The PDK used here is ASAP7 with modified .lib files: the timing, capacitance and power values were changed, while the .lef, .gds and wire RC files are unchanged. All results below are for the modified .lib, and differ from what the original PDK gives.

[config.mk]
export PLATFORM = asap7
export DESIGN_NAME = bin2bcd_seq_flat
export DESIGN_NICKNAME = d
export VERILOG_FILES = /design/src/rtl/bin2bcd_seq_if.sv /design/src/rtl/bin2bcd_seq.sv /design/src/flat_wrapper.sv
export SDC_FILE = /design/constraint.sdc
export NUM_CORES = 1
export LEC_CHECK = 0
export BC_NLDM_LIB_FILES = /design/modified/asap7sc7p5t_AO_RVT_FF_nldm_211120.lib /design/modified/asap7sc7p5t_INVBUF_RVT_FF_nldm_220122.lib /design/modified/asap7sc7p5t_OA_RVT_FF_nldm_211120.lib /design/modified/asap7sc7p5t_SIMPLE_RVT_FF_nldm_211120.lib /design/modified/asap7sc7p5t_SEQ_RVT_FF_nldm_220123.lib
export BUFFER_PORTS_ARGS = -buffer_cell BUFx4_ASAP7_75t_R
export CAP_MARGIN = 20
export CORE_MARGIN = 1.5
export CORE_UTILIZATION = 61
export CORNER = BC
export CTS_CLUSTER_SIZE = 16
export DETAILED_ROUTE_END_ITERATION = 8
export PLACE_DENSITY = 0.86
export SETUP_SLACK_MARGIN = 40.0
export SLEW_MARGIN = 20
export SYNTH_ARGS = -nofsm -noshare
export SYNTH_HDL_FRONTEND = slang
export SYNTH_SLANG_ARGS = --single-unit
[constraint.sdc]
# times in ps, capacitances in fF
create_clock -name clk -period 690 [get_ports clk]
set_input_delay 138 -clock clk [delete_from_list [all_inputs] [get_ports clk]]
set_output_delay 138 -clock clk [all_outputs]
set_load 2 [all_outputs]
[src/rtl/bin2bcd_seq_if.sv]
// Start/ready request and registered result bundle for the sequential binary-to-BCD converter.
interface bin2bcd_seq_if #(
    parameter int unsigned WIDTH  = 14,
    parameter int unsigned DIGITS = 4
);
    logic                  start;
    logic [WIDTH-1:0]      in;
    logic                  ready;
    logic                  done;
    logic                  overflow;
    logic [4*DIGITS-1:0]   bcd;
    logic [DIGITS-1:0]     blank;

    modport master (
        output start, in,
        input  ready, done, overflow, bcd, blank
    );

    modport slave (
        input  start, in,
        output ready, done, overflow, bcd, blank
    );
endinterface

[src/rtl/bin2bcd_seq.sv]
// Sequential shift-and-add-3 binary-to-BCD converter with saturation on overflow
// and a leading-zero blanking mask; results update only when a conversion completes.
module bin2bcd_seq #(
    parameter int unsigned WIDTH  = 14,
    parameter int unsigned DIGITS = 4
) (
    input logic          clk,
    input logic          reset,
    bin2bcd_seq_if.slave bus
);
    localparam int unsigned CntW = $clog2(WIDTH + 1);
    localparam int unsigned BcdW = 4 * DIGITS;
    localparam logic [DIGITS-1:0] BlankRst = {DIGITS{1'b1}} << 1;

    typedef enum logic [0:0] {StIdle, StConvert} state_e;

    state_e            state_q, state_d;
    logic [WIDTH-1:0]  shreg_q, shreg_d;
    logic [BcdW-1:0]   digits_q, digits_d;
    logic [BcdW-1:0]   digits_adj, digits_shift;
    logic              sticky_q, sticky_d, sticky_shift;
    logic [CntW-1:0]   count_q, count_d;
    logic              last_shift, accept, finish;
    logic [BcdW-1:0]   bcd_q, bcd_d;
    logic              overflow_q, overflow_d;
    logic [DIGITS-1:0] blank_q, blank_d;
    logic              done_q, done_d;

    // State register and all datapath/result flops.
    always_ff @(posedge clk or posedge reset) begin
        if (reset) begin
            state_q    <= StIdle;
            shreg_q    <= '0;
            digits_q   <= '0;
            sticky_q   <= 1'b0;
            count_q    <= '0;
            bcd_q      <= '0;
            overflow_q <= 1'b0;
            blank_q    <= BlankRst;
            done_q     <= 1'b0;
        end else begin
            state_q    <= state_d;
            shreg_q    <= shreg_d;
            digits_q   <= digits_d;
            sticky_q   <= sticky_d;
            count_q    <= count_d;
            bcd_q      <= bcd_d;
            overflow_q <= overflow_d;
            blank_q    <= blank_d;
            done_q     <= done_d;
        end
    end

    // One shift-and-add-3 step; a set MSB in the adjusted top digit means the
    // running value has reached 10^DIGITS.
    always_comb begin
        digits_adj = digits_q;
        for (int i = 0; i < int'(DIGITS); i++) begin
            if (digits_q[4*i +: 4] > 4'd4) begin
                digits_adj[4*i +: 4] = digits_q[4*i +: 4] + 4'd3;
            end
        end
        digits_shift = {digits_adj[BcdW-2:0], shreg_q[WIDTH-1]};
        sticky_shift = sticky_q | digits_adj[BcdW-1];
        last_shift   = (count_q == CntW'(WIDTH - 1));
        accept       = (state_q == StIdle) && bus.start;
        finish       = (state_q == StConvert) && last_shift;
    end

    // Next-state logic.
    always_comb begin
        state_d = state_q;
        unique case (state_q)
            StIdle:    if (bus.start) state_d = StConvert;
            StConvert: if (last_shift) state_d = StIdle;
            default:   state_d = StIdle;
        endcase
    end

    // Working registers and result registers.
    always_comb begin
        logic zero_above;
        shreg_d    = shreg_q;
        digits_d   = digits_q;
        sticky_d   = sticky_q;
        count_d    = count_q;
        bcd_d      = bcd_q;
        overflow_d = overflow_q;
        blank_d    = blank_q;
        done_d     = finish;
        zero_above = 1'b1;

        if (accept) begin
            shreg_d  = bus.in;
            digits_d = '0;
            sticky_d = 1'b0;
            count_d  = '0;
        end else if (state_q == StConvert) begin
            shreg_d  = shreg_q << 1;
            digits_d = digits_shift;
            sticky_d = sticky_shift;
            count_d  = count_q + CntW'(1);
        end

        if (finish) begin
            overflow_d = sticky_shift;
            bcd_d      = sticky_shift ? {DIGITS{4'h9}} : digits_shift;
            blank_d[0] = 1'b0;
            for (int i = int'(DIGITS) - 1; i >= 1; i--) begin
                zero_above = zero_above & (bcd_d[4*i +: 4] == 4'd0);
                blank_d[i] = zero_above;
            end
        end
    end

    // Outputs come straight from flops.
    always_comb begin
        bus.ready    = (state_q == StIdle);
        bus.done     = done_q;
        bus.overflow = overflow_q;
        bus.bcd      = bcd_q;
        bus.blank    = blank_q;
    end
endmodule

[src/flat_wrapper.sv]
// flat-port wrapper written by rule: the top's interface ports become plain ports
module bin2bcd_seq_flat 
#(
    parameter int unsigned WIDTH  = 14,
    parameter int unsigned DIGITS = 4
)
  (clk, reset, bus_start, bus_in, bus_ready, bus_done, bus_overflow, bus_bcd, bus_blank);
  bin2bcd_seq_if #(.WIDTH(WIDTH), .DIGITS(DIGITS)) bus_i ();
  input logic clk;
  input logic reset;
  input wire logic [$bits(bus_i.start)-1:0] bus_start;
  input wire logic [$bits(bus_i.in)-1:0] bus_in;
  output wire logic [$bits(bus_i.ready)-1:0] bus_ready;
  output wire logic [$bits(bus_i.done)-1:0] bus_done;
  output wire logic [$bits(bus_i.overflow)-1:0] bus_overflow;
  output wire logic [$bits(bus_i.bcd)-1:0] bus_bcd;
  output wire logic [$bits(bus_i.blank)-1:0] bus_blank;
  assign bus_i.start = bus_start;
  assign bus_i.in = bus_in;
  assign bus_ready = bus_i.ready;
  assign bus_done = bus_i.done;
  assign bus_overflow = bus_i.overflow;
  assign bus_bcd = bus_i.bcd;
  assign bus_blank = bus_i.blank;
  bin2bcd_seq #(.WIDTH(WIDTH), .DIGITS(DIGITS)) u_core (.clk(clk), .reset(reset), .bus(bus_i));
endmodule
[asap7_excerpts/config.mk]
# Excerpt of asap7/config.mk
# A value set with ?= is a default, which the design's own settings replace.
export DONT_USE_CELLS          = *x1p*_ASAP7* *xp*_ASAP7*
export DONT_USE_CELLS          += SDF* ICG*
export PLACE_DENSITY ?= 0.60
export MIN_ROUTING_LAYER       ?= M2
export MIN_CLK_ROUTING_LAYER   ?= M4
export MAX_ROUTING_LAYER       ?= M7
[asap7_excerpts/tech.lef]
# Excerpt of asap7/lef/asap7_tech_1x_201209.lef
LAYER M1
  TYPE ROUTING ;
  DIRECTION VERTICAL ;
  PITCH 0.036 ;
  WIDTH 0.018 ;
END M1
LAYER M2
  TYPE ROUTING ;
  DIRECTION HORIZONTAL ;
  WIDTH 0.018 ;
  PITCH 0.045 0.036 ;
END M2
LAYER M3
  TYPE ROUTING ;
  DIRECTION VERTICAL ;
  PITCH 0.036 ;
  WIDTH 0.018 ;
END M3
LAYER M4
  TYPE ROUTING ;
  DIRECTION HORIZONTAL ;
  PITCH 0.048 ;
  WIDTH 0.024 ;
END M4
LAYER M5
  TYPE ROUTING ;
  DIRECTION VERTICAL ;
  PITCH 0.048 ;
  WIDTH 0.024 ;
END M5
LAYER M6
  TYPE ROUTING ;
  DIRECTION HORIZONTAL ;
  PITCH 0.064 ;
  WIDTH 0.032 ;
END M6
LAYER M7
  TYPE ROUTING ;
  DIRECTION VERTICAL ;
  PITCH 0.064 ;
  WIDTH 0.032 ;
  TYPE ROUTING ;
  DIRECTION VERTICAL ;
END M7
# Excerpt of asap7/lef/asap7sc7p5t_28_R_1x_220121a.lef
SITE asap7sc7p5t
  CLASS CORE ;
  SIZE 0.054 BY 0.270 ;
END asap7sc7p5t
[asap7_excerpts/setRC.tcl]
# Excerpt of asap7/setRC.tcl
# kohm/um and fF/um, for estimates until the routed wires are extracted.
set_layer_rc -layer M2 -resistance 4.62311E-02 -capacitance 1.84542E-01
set_layer_rc -layer M3 -resistance 3.63251E-02 -capacitance 1.53955E-01
set_layer_rc -layer M4 -resistance 2.03083E-02 -capacitance 1.89434E-01
set_layer_rc -layer M5 -resistance 1.93005E-02 -capacitance 1.71593E-01
set_layer_rc -layer M6 -resistance 1.18619E-02 -capacitance 1.76146E-01
set_layer_rc -layer M7 -resistance 1.25311E-02 -capacitance 1.47030E-01
set_wire_rc -signal -resistance 3.23151E-02 -capacitance 1.73323E-01
set_wire_rc -clock -resistance 5.13971E-02 -capacitance 1.44549E-01
[asap7_excerpts/modified/cells.lib]
/* modified .lib (not the original values) */
/* An excerpt, not the whole library; the values are the modified ones that the flow read. It holds,
   for a selection of cell families, the type with the most instances after synthesis of the first
   run. Some cells of the worst setup path after layout of the first run are included. Some of that
   path's arcs have their delay table, with only the index points near the path's slews and loads.
   The other tables are samples, cut to their first index points. All files have the units and
   conditions of the first. Other cells, attributes and tables are omitted. */
/* /design/modified/asap7sc7p5t_AO_RVT_FF_nldm_211120.lib (modified) */
library (asap7sc7p5t_AO_RVT_FF_nldm_211120) {
  delay_model : table_lookup;
  capacitive_load_unit (1,ff);
  leakage_power_unit : "1pW";
  time_unit : "1ps";
  voltage_unit : "1V";
  input_threshold_pct_fall : 50;
  input_threshold_pct_rise : 50;
  nom_voltage : 0.77;
  output_threshold_pct_fall : 50;
  output_threshold_pct_rise : 50;
  slew_lower_threshold_pct_fall : 10;
  slew_lower_threshold_pct_rise : 10;
  slew_upper_threshold_pct_fall : 90;
  slew_upper_threshold_pct_rise : 90;
  lu_table_template (delay_template_7x7_x1) {
    variable_1 : input_net_transition;
    variable_2 : total_output_net_capacitance;
  }
  cell (AO21x1_ASAP7_75t_R) {
    area : 0.08748;
    leakage_power () {
      value : 69.7128;
    }
    pin (Y) {
      direction : output;
      function : "(A1 * A2) + (B)";
      max_capacitance : 46.08;
      timing () {
        related_pin : "A1";
        timing_sense : positive_unate;
        timing_type : combinational;
        cell_rise (delay_template_7x7_x1) {
          index_1 ("5, 10, 20");
          index_2 ("0.72, 1.44");
          values ( \
            "12.5516, 14.8671", \
            "13.4453, 15.7646", \
            "14.925, 17.2868" \
          );
        }
      }
    }
    pin (A1) {
      direction : input;
      capacitance : 0.613808;
    }
    pin (A2) {
      direction : input;
      capacitance : 0.627831;
    }
    pin (B) {
      direction : input;
      capacitance : 0.628118;
    }
  }
}
/* /design/modified/asap7sc7p5t_INVBUF_RVT_FF_nldm_220122.lib (modified) */
library (asap7sc7p5t_INVBUF_RVT_FF_nldm_211120) {
  lu_table_template (delay_template_7x7_x1) {
    variable_1 : input_net_transition;
    variable_2 : total_output_net_capacitance;
  }
  cell (BUFx2_ASAP7_75t_R) {
    area : 0.0729;
    leakage_power () {
      value : 64.3642;
    }
    pin (Y) {
      direction : output;
      function : "A";
      max_capacitance : 92.16;
    }
    pin (A) {
      direction : input;
      capacitance : 0.611665;
    }
  }
  cell (BUFx4_ASAP7_75t_R) {
    area : 0.10206;
    pin (Y) {
      direction : output;
      function : "A";
      max_capacitance : 184.32;
      timing () {
        related_pin : "A";
        timing_sense : positive_unate;
        timing_type : combinational;
        cell_fall (delay_template_7x7_x1) {
          index_1 ("40, 80, 160, 320");
          index_2 ("2.88, 5.76");
          values ( \
            "37.6684, 40.9819", \
            "48.7451, 52.307", \
            "64.2045, 68.1155", \
            "85.8948, 90.3017" \
          );
        }
      }
    }
    pin (A) {
      direction : input;
      capacitance : 0.616884;
    }
  }
  cell (INVx1_ASAP7_75t_R) {
    area : 0.04374;
    leakage_power () {
      value : 25.1145;
    }
    pin (Y) {
      direction : output;
      function : "!A";
      max_capacitance : 46.08;
      timing () {
        related_pin : "A";
        timing_sense : negative_unate;
        timing_type : combinational;
        cell_rise (delay_template_7x7_x1) {
          index_1 ("5, 10, 20");
          index_2 ("0.72, 1.44");
          values ( \
            "5.19954, 7.1766", \
            "6.6792, 8.86013", \
            "8.7732, 11.6701" \
          );
        }
      }
    }
    pin (A) {
      direction : input;
      capacitance : 0.854645;
    }
  }
}
/* /design/modified/asap7sc7p5t_OA_RVT_FF_nldm_211120.lib (modified) */
library (asap7sc7p5t_OA_RVT_FF_nldm_211120) {
  lu_table_template (delay_template_7x7_x1) {
    variable_1 : input_net_transition;
    variable_2 : total_output_net_capacitance;
  }
  power_lut_template (power_template_7x7_x1) {
    variable_1 : input_transition_time;
    variable_2 : total_output_net_capacitance;
  }
  cell (OAI21x1_ASAP7_75t_R) {
    area : 0.11664;
    leakage_power () {
      value : 60.4392;
    }
    pin (Y) {
      direction : output;
      function : "(!A1 * !A2) + (!B)";
      max_capacitance : 46.08;
      timing () {
        related_pin : "A1";
        timing_sense : negative_unate;
        timing_type : combinational;
        cell_rise (delay_template_7x7_x1) {
          index_1 ("5, 10, 20");
          index_2 ("0.72, 1.44, 2.88");
          values ( \
            "6.86169, 8.58604, 11.9223", \
            "8.21657, 9.91386, 13.2603", \
            "10.4777, 12.5771, 16.1618" \
          );
        }
      }
      internal_power () {
        related_pin : "B";
        when : "(!A1 * A2)";
        rise_power (power_template_7x7_x1) {
          index_1 ("5, 10");
          index_2 ("0.72, 1.44, 2.88");
          values ( \
            "0.506614, 0.51641, 0.530034", \
            "0.494878, 0.500789, 0.513279" \
          );
        }
      }
    }
    pin (A1) {
      direction : input;
      capacitance : 1.43748;
    }
    pin (A2) {
      direction : input;
      capacitance : 1.25155;
    }
    pin (B) {
      direction : input;
      capacitance : 1.59951;
    }
  }
}
/* /design/modified/asap7sc7p5t_SIMPLE_RVT_FF_nldm_211120.lib (modified) */
library (asap7sc7p5t_SIMPLE_RVT_FF_nldm_250407) {
  lu_table_template (delay_template_7x7) {
    variable_1 : input_net_transition;
    variable_2 : total_output_net_capacitance;
  }
  power_lut_template (power_template_7x7) {
    variable_1 : input_transition_time;
    variable_2 : total_output_net_capacitance;
  }
  cell (AND3x1_ASAP7_75t_R) {
    area : 0.08748;
    cell_leakage_power : 51.5858;
    leakage_power () {
      value : 51.5858;
    }
    pin (Y) {
      direction : output;
      function : "(A * B * C)";
      max_capacitance : 46.08;
      timing () {
        related_pin : "A";
        timing_sense : positive_unate;
        timing_type : combinational;
        cell_rise (delay_template_7x7) {
          index_1 ("5, 10");
          index_2 ("0.72, 1.44");
          values ( \
            "14.1103, 16.4036", \
            "15.2352, 17.5157" \
          );
        }
      }
    }
    pin (A) {
      direction : input;
      capacitance : 0.75132;
    }
    pin (B) {
      direction : input;
      capacitance : 0.704314;
    }
    pin (C) {
      direction : input;
      capacitance : 0.74223;
    }
  }
  cell (NAND2x1_ASAP7_75t_R) {
    area : 0.08748;
    cell_leakage_power : 64.2601;
    leakage_power () {
      value : 64.2601;
    }
    pin (Y) {
      direction : output;
      function : "(!A) + (!B)";
      max_capacitance : 46.08;
      timing () {
        related_pin : "A";
        timing_sense : negative_unate;
        timing_type : combinational;
        cell_rise (delay_template_7x7) {
          index_1 ("5, 10, 20");
          index_2 ("0.72, 1.44, 2.88");
          values ( \
            "6.5917, 8.29362, 11.6019", \
            "7.98488, 9.69697, 13.0278", \
            "10.4502, 12.4873, 15.9494" \
          );
        }
      }
      internal_power () {
        related_pin : "B";
        rise_power (power_template_7x7) {
          index_1 ("5, 10");
          index_2 ("0.72, 1.44, 2.88");
          values ( \
            "0.3082, 0.336963, 0.36328", \
            "0.281097, 0.306051, 0.335077" \
          );
        }
      }
    }
    pin (A) {
      direction : input;
      capacitance : 1.64005;
    }
    pin (B) {
      direction : input;
      capacitance : 1.64244;
    }
  }
  cell (NOR2x1_ASAP7_75t_R) {
    area : 0.08748;
    cell_leakage_power : 32.5698;
    leakage_power () {
      value : 32.5698;
    }
    pin (Y) {
      direction : output;
      function : "(!A * !B)";
      max_capacitance : 46.08;
      timing () {
        related_pin : "A";
        timing_sense : negative_unate;
        timing_type : combinational;
        cell_rise (delay_template_7x7) {
          index_1 ("5, 10");
          index_2 ("0.72, 1.44, 2.88");
          values ( \
            "5.35426, 6.84497, 9.76061", \
            "6.316, 7.85429, 10.7845" \
          );
        }
      }
    }
    pin (A) {
      direction : input;
      capacitance : 1.26375;
    }
    pin (B) {
      direction : input;
      capacitance : 1.28086;
    }
  }
  cell (OR3x1_ASAP7_75t_R) {
    area : 0.08748;
    cell_leakage_power : 93.1926;
    leakage_power () {
      value : 93.1926;
    }
    pin (Y) {
      direction : output;
      function : "(A) + (B) + (C)";
      max_capacitance : 46.08;
      timing () {
        related_pin : "A";
        timing_sense : positive_unate;
        timing_type : combinational;
        cell_rise (delay_template_7x7) {
          index_1 ("5, 10, 20");
          index_2 ("0.72, 1.44, 2.88");
          values ( \
            "9.68596, 11.7041, 15.4868", \
            "11.0504, 13.0711, 16.8611", \
            "12.9142, 14.964, 18.8059" \
          );
        }
      }
    }
    pin (A) {
      direction : input;
      capacitance : 0.823656;
    }
    pin (B) {
      direction : input;
      capacitance : 0.772616;
    }
    pin (C) {
      direction : input;
      capacitance : 0.814298;
    }
  }
  cell (TIEHIx1_ASAP7_75t_R) {
    area : 0.04374;
    cell_leakage_power : 0.778361;
    leakage_power () {
      value : 0.778361;
    }
    pin (H) {
      direction : output;
      function : "1";
    }
  }
  cell (XNOR2x2_ASAP7_75t_R) {
    area : 0.16038;
    cell_leakage_power : 209.936;
    leakage_power () {
      value : 209.936;
    }
    pin (Y) {
      direction : output;
      function : "(A * B) + (!A * !B)";
      max_capacitance : 92.16;
      timing () {
        related_pin : "A";
        timing_sense : non_unate;
        timing_type : combinational;
        cell_rise (delay_template_7x7) {
          index_1 ("5, 10");
          index_2 ("1.44, 2.88");
          values ( \
            "16.7956, 18.6322", \
            "17.7315, 19.5724" \
          );
        }
      }
    }
    pin (A) {
      direction : input;
      capacitance : 1.08224;
    }
    pin (B) {
      direction : input;
      capacitance : 1.01434;
    }
  }
}
/* /design/modified/asap7sc7p5t_SEQ_RVT_FF_nldm_220123.lib (modified) */
library (asap7sc7p5t_SEQ_RVT_FF_nldm_220123) {
  lu_table_template (delay_template_7x7) {
    variable_1 : input_net_transition;
    variable_2 : total_output_net_capacitance;
  }
  power_lut_template (passive_power_template_7x1) {
    variable_1 : input_transition_time;
  }
  cell (DFFASRHQNx1_ASAP7_75t_R) {
    area : 0.37908;
    leakage_power () {
      value : 169.697;
    }
    pin (QN) {
      direction : output;
      function : "IQN";
      max_capacitance : 46.08;
      timing () {
        related_pin : "CLK";
        timing_sense : non_unate;
        timing_type : rising_edge;
        cell_fall (delay_template_7x7) {
          index_1 ("10, 20, 40");
          index_2 ("5.76, 11.52, 23.04");
          values ( \
            "70.0891, 88.8867, 122.414", \
            "73.4833, 92.2776, 125.799", \
            "78.4992, 97.3051, 130.868" \
          );
        }
      }
    }
    pin (CLK) {
      direction : input;
      capacitance : 0.649066;
      internal_power () {
        when : "(!D * !RESETN * !SETN * !QN)";
        rise_power (passive_power_template_7x1) {
          index_1 ("5, 10");
          values ( \
            "0.324465, 0.31977" \
          );
        }
      }
    }
    pin (D) {
      direction : input;
      capacitance : 0.804223;
    }
    pin (RESETN) {
      direction : input;
      capacitance : 1.03575;
    }
    pin (SETN) {
      direction : input;
      capacitance : 1.50215;
    }
    ff (IQN,IQNN) {
      clear : "!SETN";
      clocked_on : "CLK";
      next_state : "!D";
      preset : "!RESETN";
    }
  }
}
# results with the modified .lib
# Cells and area after synthesis of the first run, for the excerpt's cell types
# synth_cell_usage
lib_cell	n	area_um2
DFFASRHQNx1	57	21.608
INVx1	32	1.400
NAND2x1	26	2.274
OAI21x1	21	2.449
AO21x1	21	1.837
AND3x1	16	1.400
BUFx2	16	1.166
OR3x1	14	1.225
XNOR2x2	7	1.123
NOR2x1	6	0.525
TIEHIx1	1	0.044
other types (18)	78	8.792
all cells	295	43.842

# Cell delays on the worst setup path of the routed design of the first run
# With extracted wires. A load is pins plus wire; the timer also models wire resistance, so a delay can differ from the table's value at that load.
# layout_launch
path_type	register to output
launch_clk_at_ps	57.7
# layout_path_arcs
lib_cell	pins	edge_in_out	input_wire_delay_ps	input_transition_ps	load_cap_fF	arc_delay_ps
DFFASRHQNx1	CLK to QN	rise to fall	0.0	31.1	12.12	96.5
BUFx4	A to Y	fall to fall	0.7	87.8	2.38	49.6
# layout_path_end
t_arrival_ps	204.9
required_ps	552.0
path_slack_ps	347.1

# results with the modified .lib
==> metrics.txt, run 1 <==
result of the run=finished, final reports clean; DRC violation count after routing=0; Die Outline Area=132 µm²; max cap viols=0; wire length per cell=1.63 µm; Gate Count Post-Synth=295; worst path required time=552 ps; Root Buffer Master=BUFx2; detailed-router iteration count before antenna repair=3; unrepaired setup endpoints after global routing=false; YS warnings=1; Most Crowded Layer GR=M2; list of cells traversed by the critical path=BUFx4; Port Buf Inserts=38; largest cells by area after synthesis=DFFASRHQNx1, OAI21x1, AOI21x1, NAND2x1, OA211x2; Post-CTS Resized=0; Post-CTS Setup Bufs=0; maximum clock skew at final layout=4.28 ps; number of pins with negative max-slew slack in the final report=0; post-route setup slack=347 ps; area of all placed cells without fillers=51.8 µm²; maximum fanout along the worst path=13; worst slew margin relative to its limit=0.341; final core occ=0.759; final worst path period need=343 ps; worst supply voltage drop on vdd=3.17 mV; Filler Cells Inserted=354; M2 track demand over resource=0.158; M4 WL post-DR=73 µm; synthesis-to-layout area growth=18.2%; leakage component of the power=0.0215 µW; Detailed Route Iter0 Violations=132; CTS H-Tree Depth=3; Routed Wire Length=722 µm; total routing resource utilization after global routing=0.0686; pin count of the biggest net entering global routing=58; Vias/cell=6.52; cell at the slowest stage of the critical path=DFFASRHQNx1; clock tree from TritonCTS=built; final hold vios=0; setup slack at placement=362 ps; via count of the first global-routing pass=2,647; period utilization=0.497; Core Region=68.2 µm²; cell area after synthesis=43.8 µm²; worst path buffer plus inverter count=1; global routing M3 resource utilization=0.131; global-route wire length before repair=1210 µm; layout net count=395; data arrival time of the critical path=205 ps; final non-filler cell total=443; M3 wirelength from detailed routing=364 µm; standard-cell rows=30; Clk Latency, worst-skew pair=59 ps; TritonCTS Buffers=9; upper clock frequency limit=2920 MHz; cell area after placement=49.8 µm²; share of the yosys chip area belonging to registers=0.493; post-synth top area cell=DFFASRHQNx1; Worst path max stage delay=96 ps; type of the most critical hold path=flop to flop; count of unique library cells instantiated by Yosys=29; number of nets with antenna violations after routing=0; routed length on M2=268 µm; kind of launch point of the worst setup path=flop; delay-heaviest family, CP=flip-flops; Diodes inserted=0; die span in y=11.5 µm; post-synthesis sequential element count=57; fraction of final layout cells sized beyond drive strength 1=0.266; count of placed standard cells including taps=425; Boundary Pins=40; Final setup violation count=0; maximum count of clock buffers along a single path=2; GR Util M4=0.0236; sum of net half-perimeters after detailed placement=525 µm; placer's final routability congestion estimate=0.546; die span in x=11.5 µm; post-cts hold buffer count=0; global route overflow=0; Initial Util=0.643; power density relative to cell area=13,600 nW/µm²; sink count of the clock tree=57; final total negative setup slack=0 ps; classification of the worst setup path=flop to primary output; clock slew at the register clock pins of the worst setup and hold paths=31 ps; mean instance size in the synthesized netlist=0.149 µm²; nature of the critical path endpoint=primary output; vias=2,890; Slew @ Worst Pin=211 ps; Yosys top cell area share=0.493
==> state kept, by name, indices dropped and copies added (netlist names), 3 cells and up <==
register	count
u_core.bus.bcd	16
u_core.digits_q	16
u_core.shreg_q	14
u_core.count_q	4
u_core.bus.blank	3
==> where the power goes <==
part	internal, µW	switching (µW)
Clock	57.0	53.7
Combinational	185	156
Sequential	185	69.7
==> cells in the final DEF (no fill, tap or decap), types with 9 or more instances in the layout <==
master	count
DFFASRHQNx1	57
TIEHIx1	57
BUFx4	41
INVx1	31
NAND2x1	26
AO21x1	21
OAI21x1	21
AOI21x1	20
OA211x2	17
AND3x1	16
OR3x1	14
BUFx2	9
==> logic make-up after synthesis <==
logic type,synth area share
DFF,0.493
other,0.00200
and+or+nand+nor,0.155
AOI/OAI and AO/OA,0.240
buffers and inverters,0.0851
xor gates and xnor gates,0.0256
==> Yosys cell counts, drive strengths merged <==
cell,instances
OR3,15
NAND2,26
AO22,1
AND3,16
OAI22,3
OR2,2
AOI22,2
OA21,8
INV,33
NOR2,6
TIEHI,1
TIELO,1
AND2,8
DFFASRHQN,57
AND4,2
AO32,2
XNOR2,7
BUF,25
AOI21,20
OA211,17
AND5,1
AO21,21
OAI21,21
==> final cells by class <==
cell class / instances / area, µm² / share of cell area
inverter: 33 / 1.50 / 0.0290
sequential: 57 / 21.6 / 0.417
multi-input combinational: 178 / 18.4 / 0.355
timing repair buffer: 41 / 4.61 / 0.0889
tie: 58 / 2.54 / 0.0490
clock buffer: 14 / 1.25 / 0.0242
clock inverter: 2 / 0.146 / 0.00281
tap: 60 / 1.75 / 0.0338
==> per-stage QoR <==
stage,hold WS [ps],power (µW)
floorplan,44.1,549
global placement,44.9,593
detailed placement,45.5,598
CTS,42.4,706
global route,44.0,729
finish,43.4,707
==> worst paths after layout <==
check | from | endpoint | slack, ps | cells past startpoint
worst min-delay path | u_core.shreg_q[5]$_DFFE_PP0P_ | u_core.shreg_q[6]$_DFFE_PP0P_ | 43 | 1
worst min register to register | u_core.shreg_q[5]$_DFFE_PP0P_ | u_core.shreg_q[6]$_DFFE_PP0P_ | 43 | 1
worst max register to register | u_core.state_q$_DFF_PP0_ | u_core.bus.bcd[2]$_DFFE_PP0P_ | 352 | 6
min in group asynchronous | reset | u_core.shreg_q[2]$_DFFE_PP0P_ | 85 | 2
max in group asynchronous | reset | u_core.bus.blank[3]$_DFFE_PP1P_ | 501 | 4
worst max-delay path | u_core.state_q$_DFF_PP0_ | bus_ready | 347 | 1
==> metal layers <==
layer | part of all wire | vias to the layer above
M7 | 0 | -
M6 | 0 | 0
M5 | 0.022 | 0
M4 | 0.10 | 25
M3 | 0.50 | 144
M2 | 0.37 | 1625
M1 | - | 1096
Power figures use the tool's default switching activity.
==> run 2, diff against run 1 <==
Settings changed: ABC_AREA set to 1, CORE_UTILIZATION 61 to 58, PLACE_DENSITY 0.86 to 0.83.
Clock period 690 ps to 335 ps, I/O delays scaled along.
# results with the modified .lib
==> run 2 against run 1 <==
Global-route usage increased by 0.085 points. First-iteration DRC count is 55% lower. Cell count fell by 2.0%. Synthesized area down 5.8%. Total power grew 110%. Die area is 0.70% lower. Clock skew is 0.88 ps higher. Sequential cell count stayed put. Critical path depth up 1. Critical path type unchanged. Highest routed layer unchanged.
==> metrics.txt, run 2 <==
Hold Crit Endpoint=u_core.shreg_q[4]$_DFFE_PP0P_; classification of the worst setup path=flop to primary output; sum of net half-perimeters after detailed placement=556 µm (+5.8%); die span in y=11.4 µm (-0.35%); DRC violation count after routing=0 (unchanged); synthesis-to-layout area growth=21.3%; number of nets with antenna violations after routing=0 (unchanged); worst slew margin relative to its limit=0.494 (+0.153); final worst path period need=278 ps; maximum fanout along the worst path=13 (unchanged); most frequent cells in the layout=INVx1, DFFASRHQNx1, TIEHIx1; register area=21.6 µm² (unchanged); Die Outline Area=131 µm² (-0.70%); Diodes inserted=0 (unchanged); placer's final routability congestion estimate=0.542 (-0.77%); Core Region=68.2 µm² (unchanged); upper clock frequency limit=3600 MHz; Clk Latency, worst-skew pair=59 ps (about the same); post-cts hold buffer count=0 (unchanged); cell area after placement=48.8 µm² (-2.0%); count of unique library cells instantiated by Yosys=31 (+6.9%); Vias/cell=6.36 (-2.5%); worst path required time=268 ps (-284 ps); leading post-synthesis cells by instance count=INVx1, DFFASRHQNx1, NOR2x1; CTS H-Tree Depth=3 (unchanged); wire length per cell=1.71 µm (+4.6%); power density relative to cell area=30,000 nW/µm² (+120%); Gate Count Post-Synth=270 (-8.5%); most common cell in the netlist=INVx1; share of the yosys chip area belonging to registers=0.523 (+0.0305); Routed Wire Length=740 µm (+2.5%); top flip-flop cell by instance count after synthesis=DFFASRHQNx1; nature of the critical path endpoint=primary output; global route overflow=0 (unchanged); area of all placed cells without fillers=50.1 µm² (-3.3%); YS warnings=1 (unchanged); mean instance size in the synthesized netlist=0.153 µm² (+2.9%); setup slack at placement=88.9 ps (-274 ps); largest cells by area after synthesis=DFFASRHQNx1, INVx1, NOR2x1, AO22x1, OAI22x1; cell area after synthesis=41.3 µm² (-5.8%); unrepaired setup endpoints after global routing=false; standard-cell rows=30 (unchanged); max cap viols=0 (unchanged); Root Buffer Master=BUFx2; number of pins with negative max-slew slack in the final report=0 (unchanged); Yosys top cell area share=0.523 (+0.0305); destination of the worst register-to-register timing path=u_core.bus.bcd[13]$_DFFE_PP0P_; worst supply voltage drop on vdd=6.41 mV (+100%); post-synthesis sequential element count=57 (unchanged); result of the run=finished, final reports clean; Boundary Pins=40 (unchanged); type of the most critical hold path=input port to flop; Detailed Route Iter0 Violations=60 (-55%); clock tree from TritonCTS=built; post-route setup slack=57.3 ps (-290 ps); clock slew at the register clock pins of the worst setup and hold paths=33 ps (+2 ps); vias=2,761 (-4.5%); Filler Cells Inserted=351 (-0.85%); Final setup violation count=0 (unchanged); reg2reg setup slack=80 ps (-272 ps); worst hold path depth=2 (+1); area occupied by multi-input gates=15.7 µm² (-15%); worst hold path startpoint=bus_in[4]; maximum count of clock buffers along a single path=2 (unchanged); Post-CTS Setup Bufs=0 (unchanged); maximum clock skew at final layout=5.15 ps (+0.878 ps); Post-CTS Resized=0 (unchanged); worst r2r path cells=5 (-1); sink count of the clock tree=57 (unchanged); kind of launch point of the worst setup path=flop; die span in x=11.4 µm (-0.35%); commonest non-fill, non-tap cell in the layout=INVx1; via count of the first global-routing pass=2,540 (-4.0%); share of flip-flops with an asynchronous set or reset after synthesis=1.00 (unchanged); startpoint of the worst-slack reg-to-reg timing path=u_core.state_q$_DFF_PP0_; fraction of final layout cells sized beyond drive strength 1=0.246 (-0.0203); pin count of the biggest net entering global routing=36 (-38%); final total negative setup slack=0 ps (unchanged); leakage component of the power=0.0189 µW (-12%); total routing resource utilization after global routing=0.0694 (+0.000855); Initial Util=0.605 (-0.0374); detailed-router iteration count before antenna repair=2 (-1); data arrival time of the critical path=211 ps (+6 ps); global-route wire length before repair=1190 µm (-1.4%); Port Buf Inserts=38 (unchanged); final hold vios=0 (unchanged); post-synth top area cell=DFFASRHQNx1; TritonCTS Buffers=9 (unchanged); layout net count=386 (-2.3%); Slew @ Worst Pin=162 ps (-48.9 ps); period utilization=0.829
run 2: changes by cell type after synthesis, sizes merged, moves of 16 or more:
cell and change:
AOI21 -16, OA211 -17, INV +31, NAND2 -19
AO22 +17, NOR2 +21
run 2: final cells by class:
cell class / instances / area share
clock buffers: 13 / 0.0230
clock inverters: 3 / 0.00349
tie cells: 58 / 0.0506
well taps: 60 / 0.0349
repair buffers: 42 / 0.0844
flip-flops and latches: 57 / 0.431
inverters: 64 / 0.0582
multi-input cells: 137 / 0.314
run 2: through the flow:
stage | instances | power (µW) | util | hold WS, ps
2_1_floorplan | 326 | 1150 | - | 44.8
3_3_place_gp | 418 | 1280 | 0.715 | 46.2
3_5_place_dp | 418 | 1290 | 0.715 | 46.4
4_1_cts | 434 | 1500 | 0.734 | 23.2
5_1_grt | 434 | 1550 | 0.734 | 18.4
6_report | 434 | 1500 | 0.734 | 23.7
run 2: report_power, final:
part | total [µW] | internal, µW | switching (µW) | leakage (µW)
Combinational | 802 | 396 | 405 | 0.0125
Clock | 216 | 107 | 109 | 0.000671
Sequential | 484 | 383 | 101 | 0.00567
Total | 1500 | 886 | 616 | 0.0189
run 2: logic make-up (layout without fill, tap and decap cells):
group,count (synthesis),in the layout,share of synthesized area
xor gates and xnor gates,9,9,0.0353
and+or+nand+nor,51,51,0.118
DFF,57,57,0.523
other,2,58,0.00212
buffers and inverters,74,122,0.0936
AOI/OAI and AO/OA,77,77,0.228
run 2: layer usage:
layer / vias to the layer above / track usage / wire (µm)
M7: - / 0 / 0
M6: 0 / 0 / 0
M5: 0 / 0.0219 / 21
M4: 31 / 0.0248 / 80
M3: 218 / 0.142 / 374
M2: 1501 / 0.150 / 263
M1: 1011 / - / -
run 2: how the worst max path moves through the flow:
stage,slack (ps),from,end,cells after the start
floorplan,61,reset,u_core.bus.blank[1]$_DFFE_PP1P_,1
global placement,93,u_core.state_q$_DFF_PP0_,u_core.bus.bcd[13]$_DFFE_PP0P_,5
detailed placement,89,u_core.state_q$_DFF_PP0_,u_core.bus.bcd[13]$_DFFE_PP0P_,5
CTS,56,u_core.state_q$_DFF_PP0_,bus_ready,2
global route,49,u_core.state_q$_DFF_PP0_,bus_ready,2
finish,57,u_core.state_q$_DFF_PP0_,bus_ready,2
run 2: worst max-delay path, cell delays in order, from the launching register on:
cell         delay, ps
DFFASRHQNx1         69
BUFx3               42
BUFx4               39
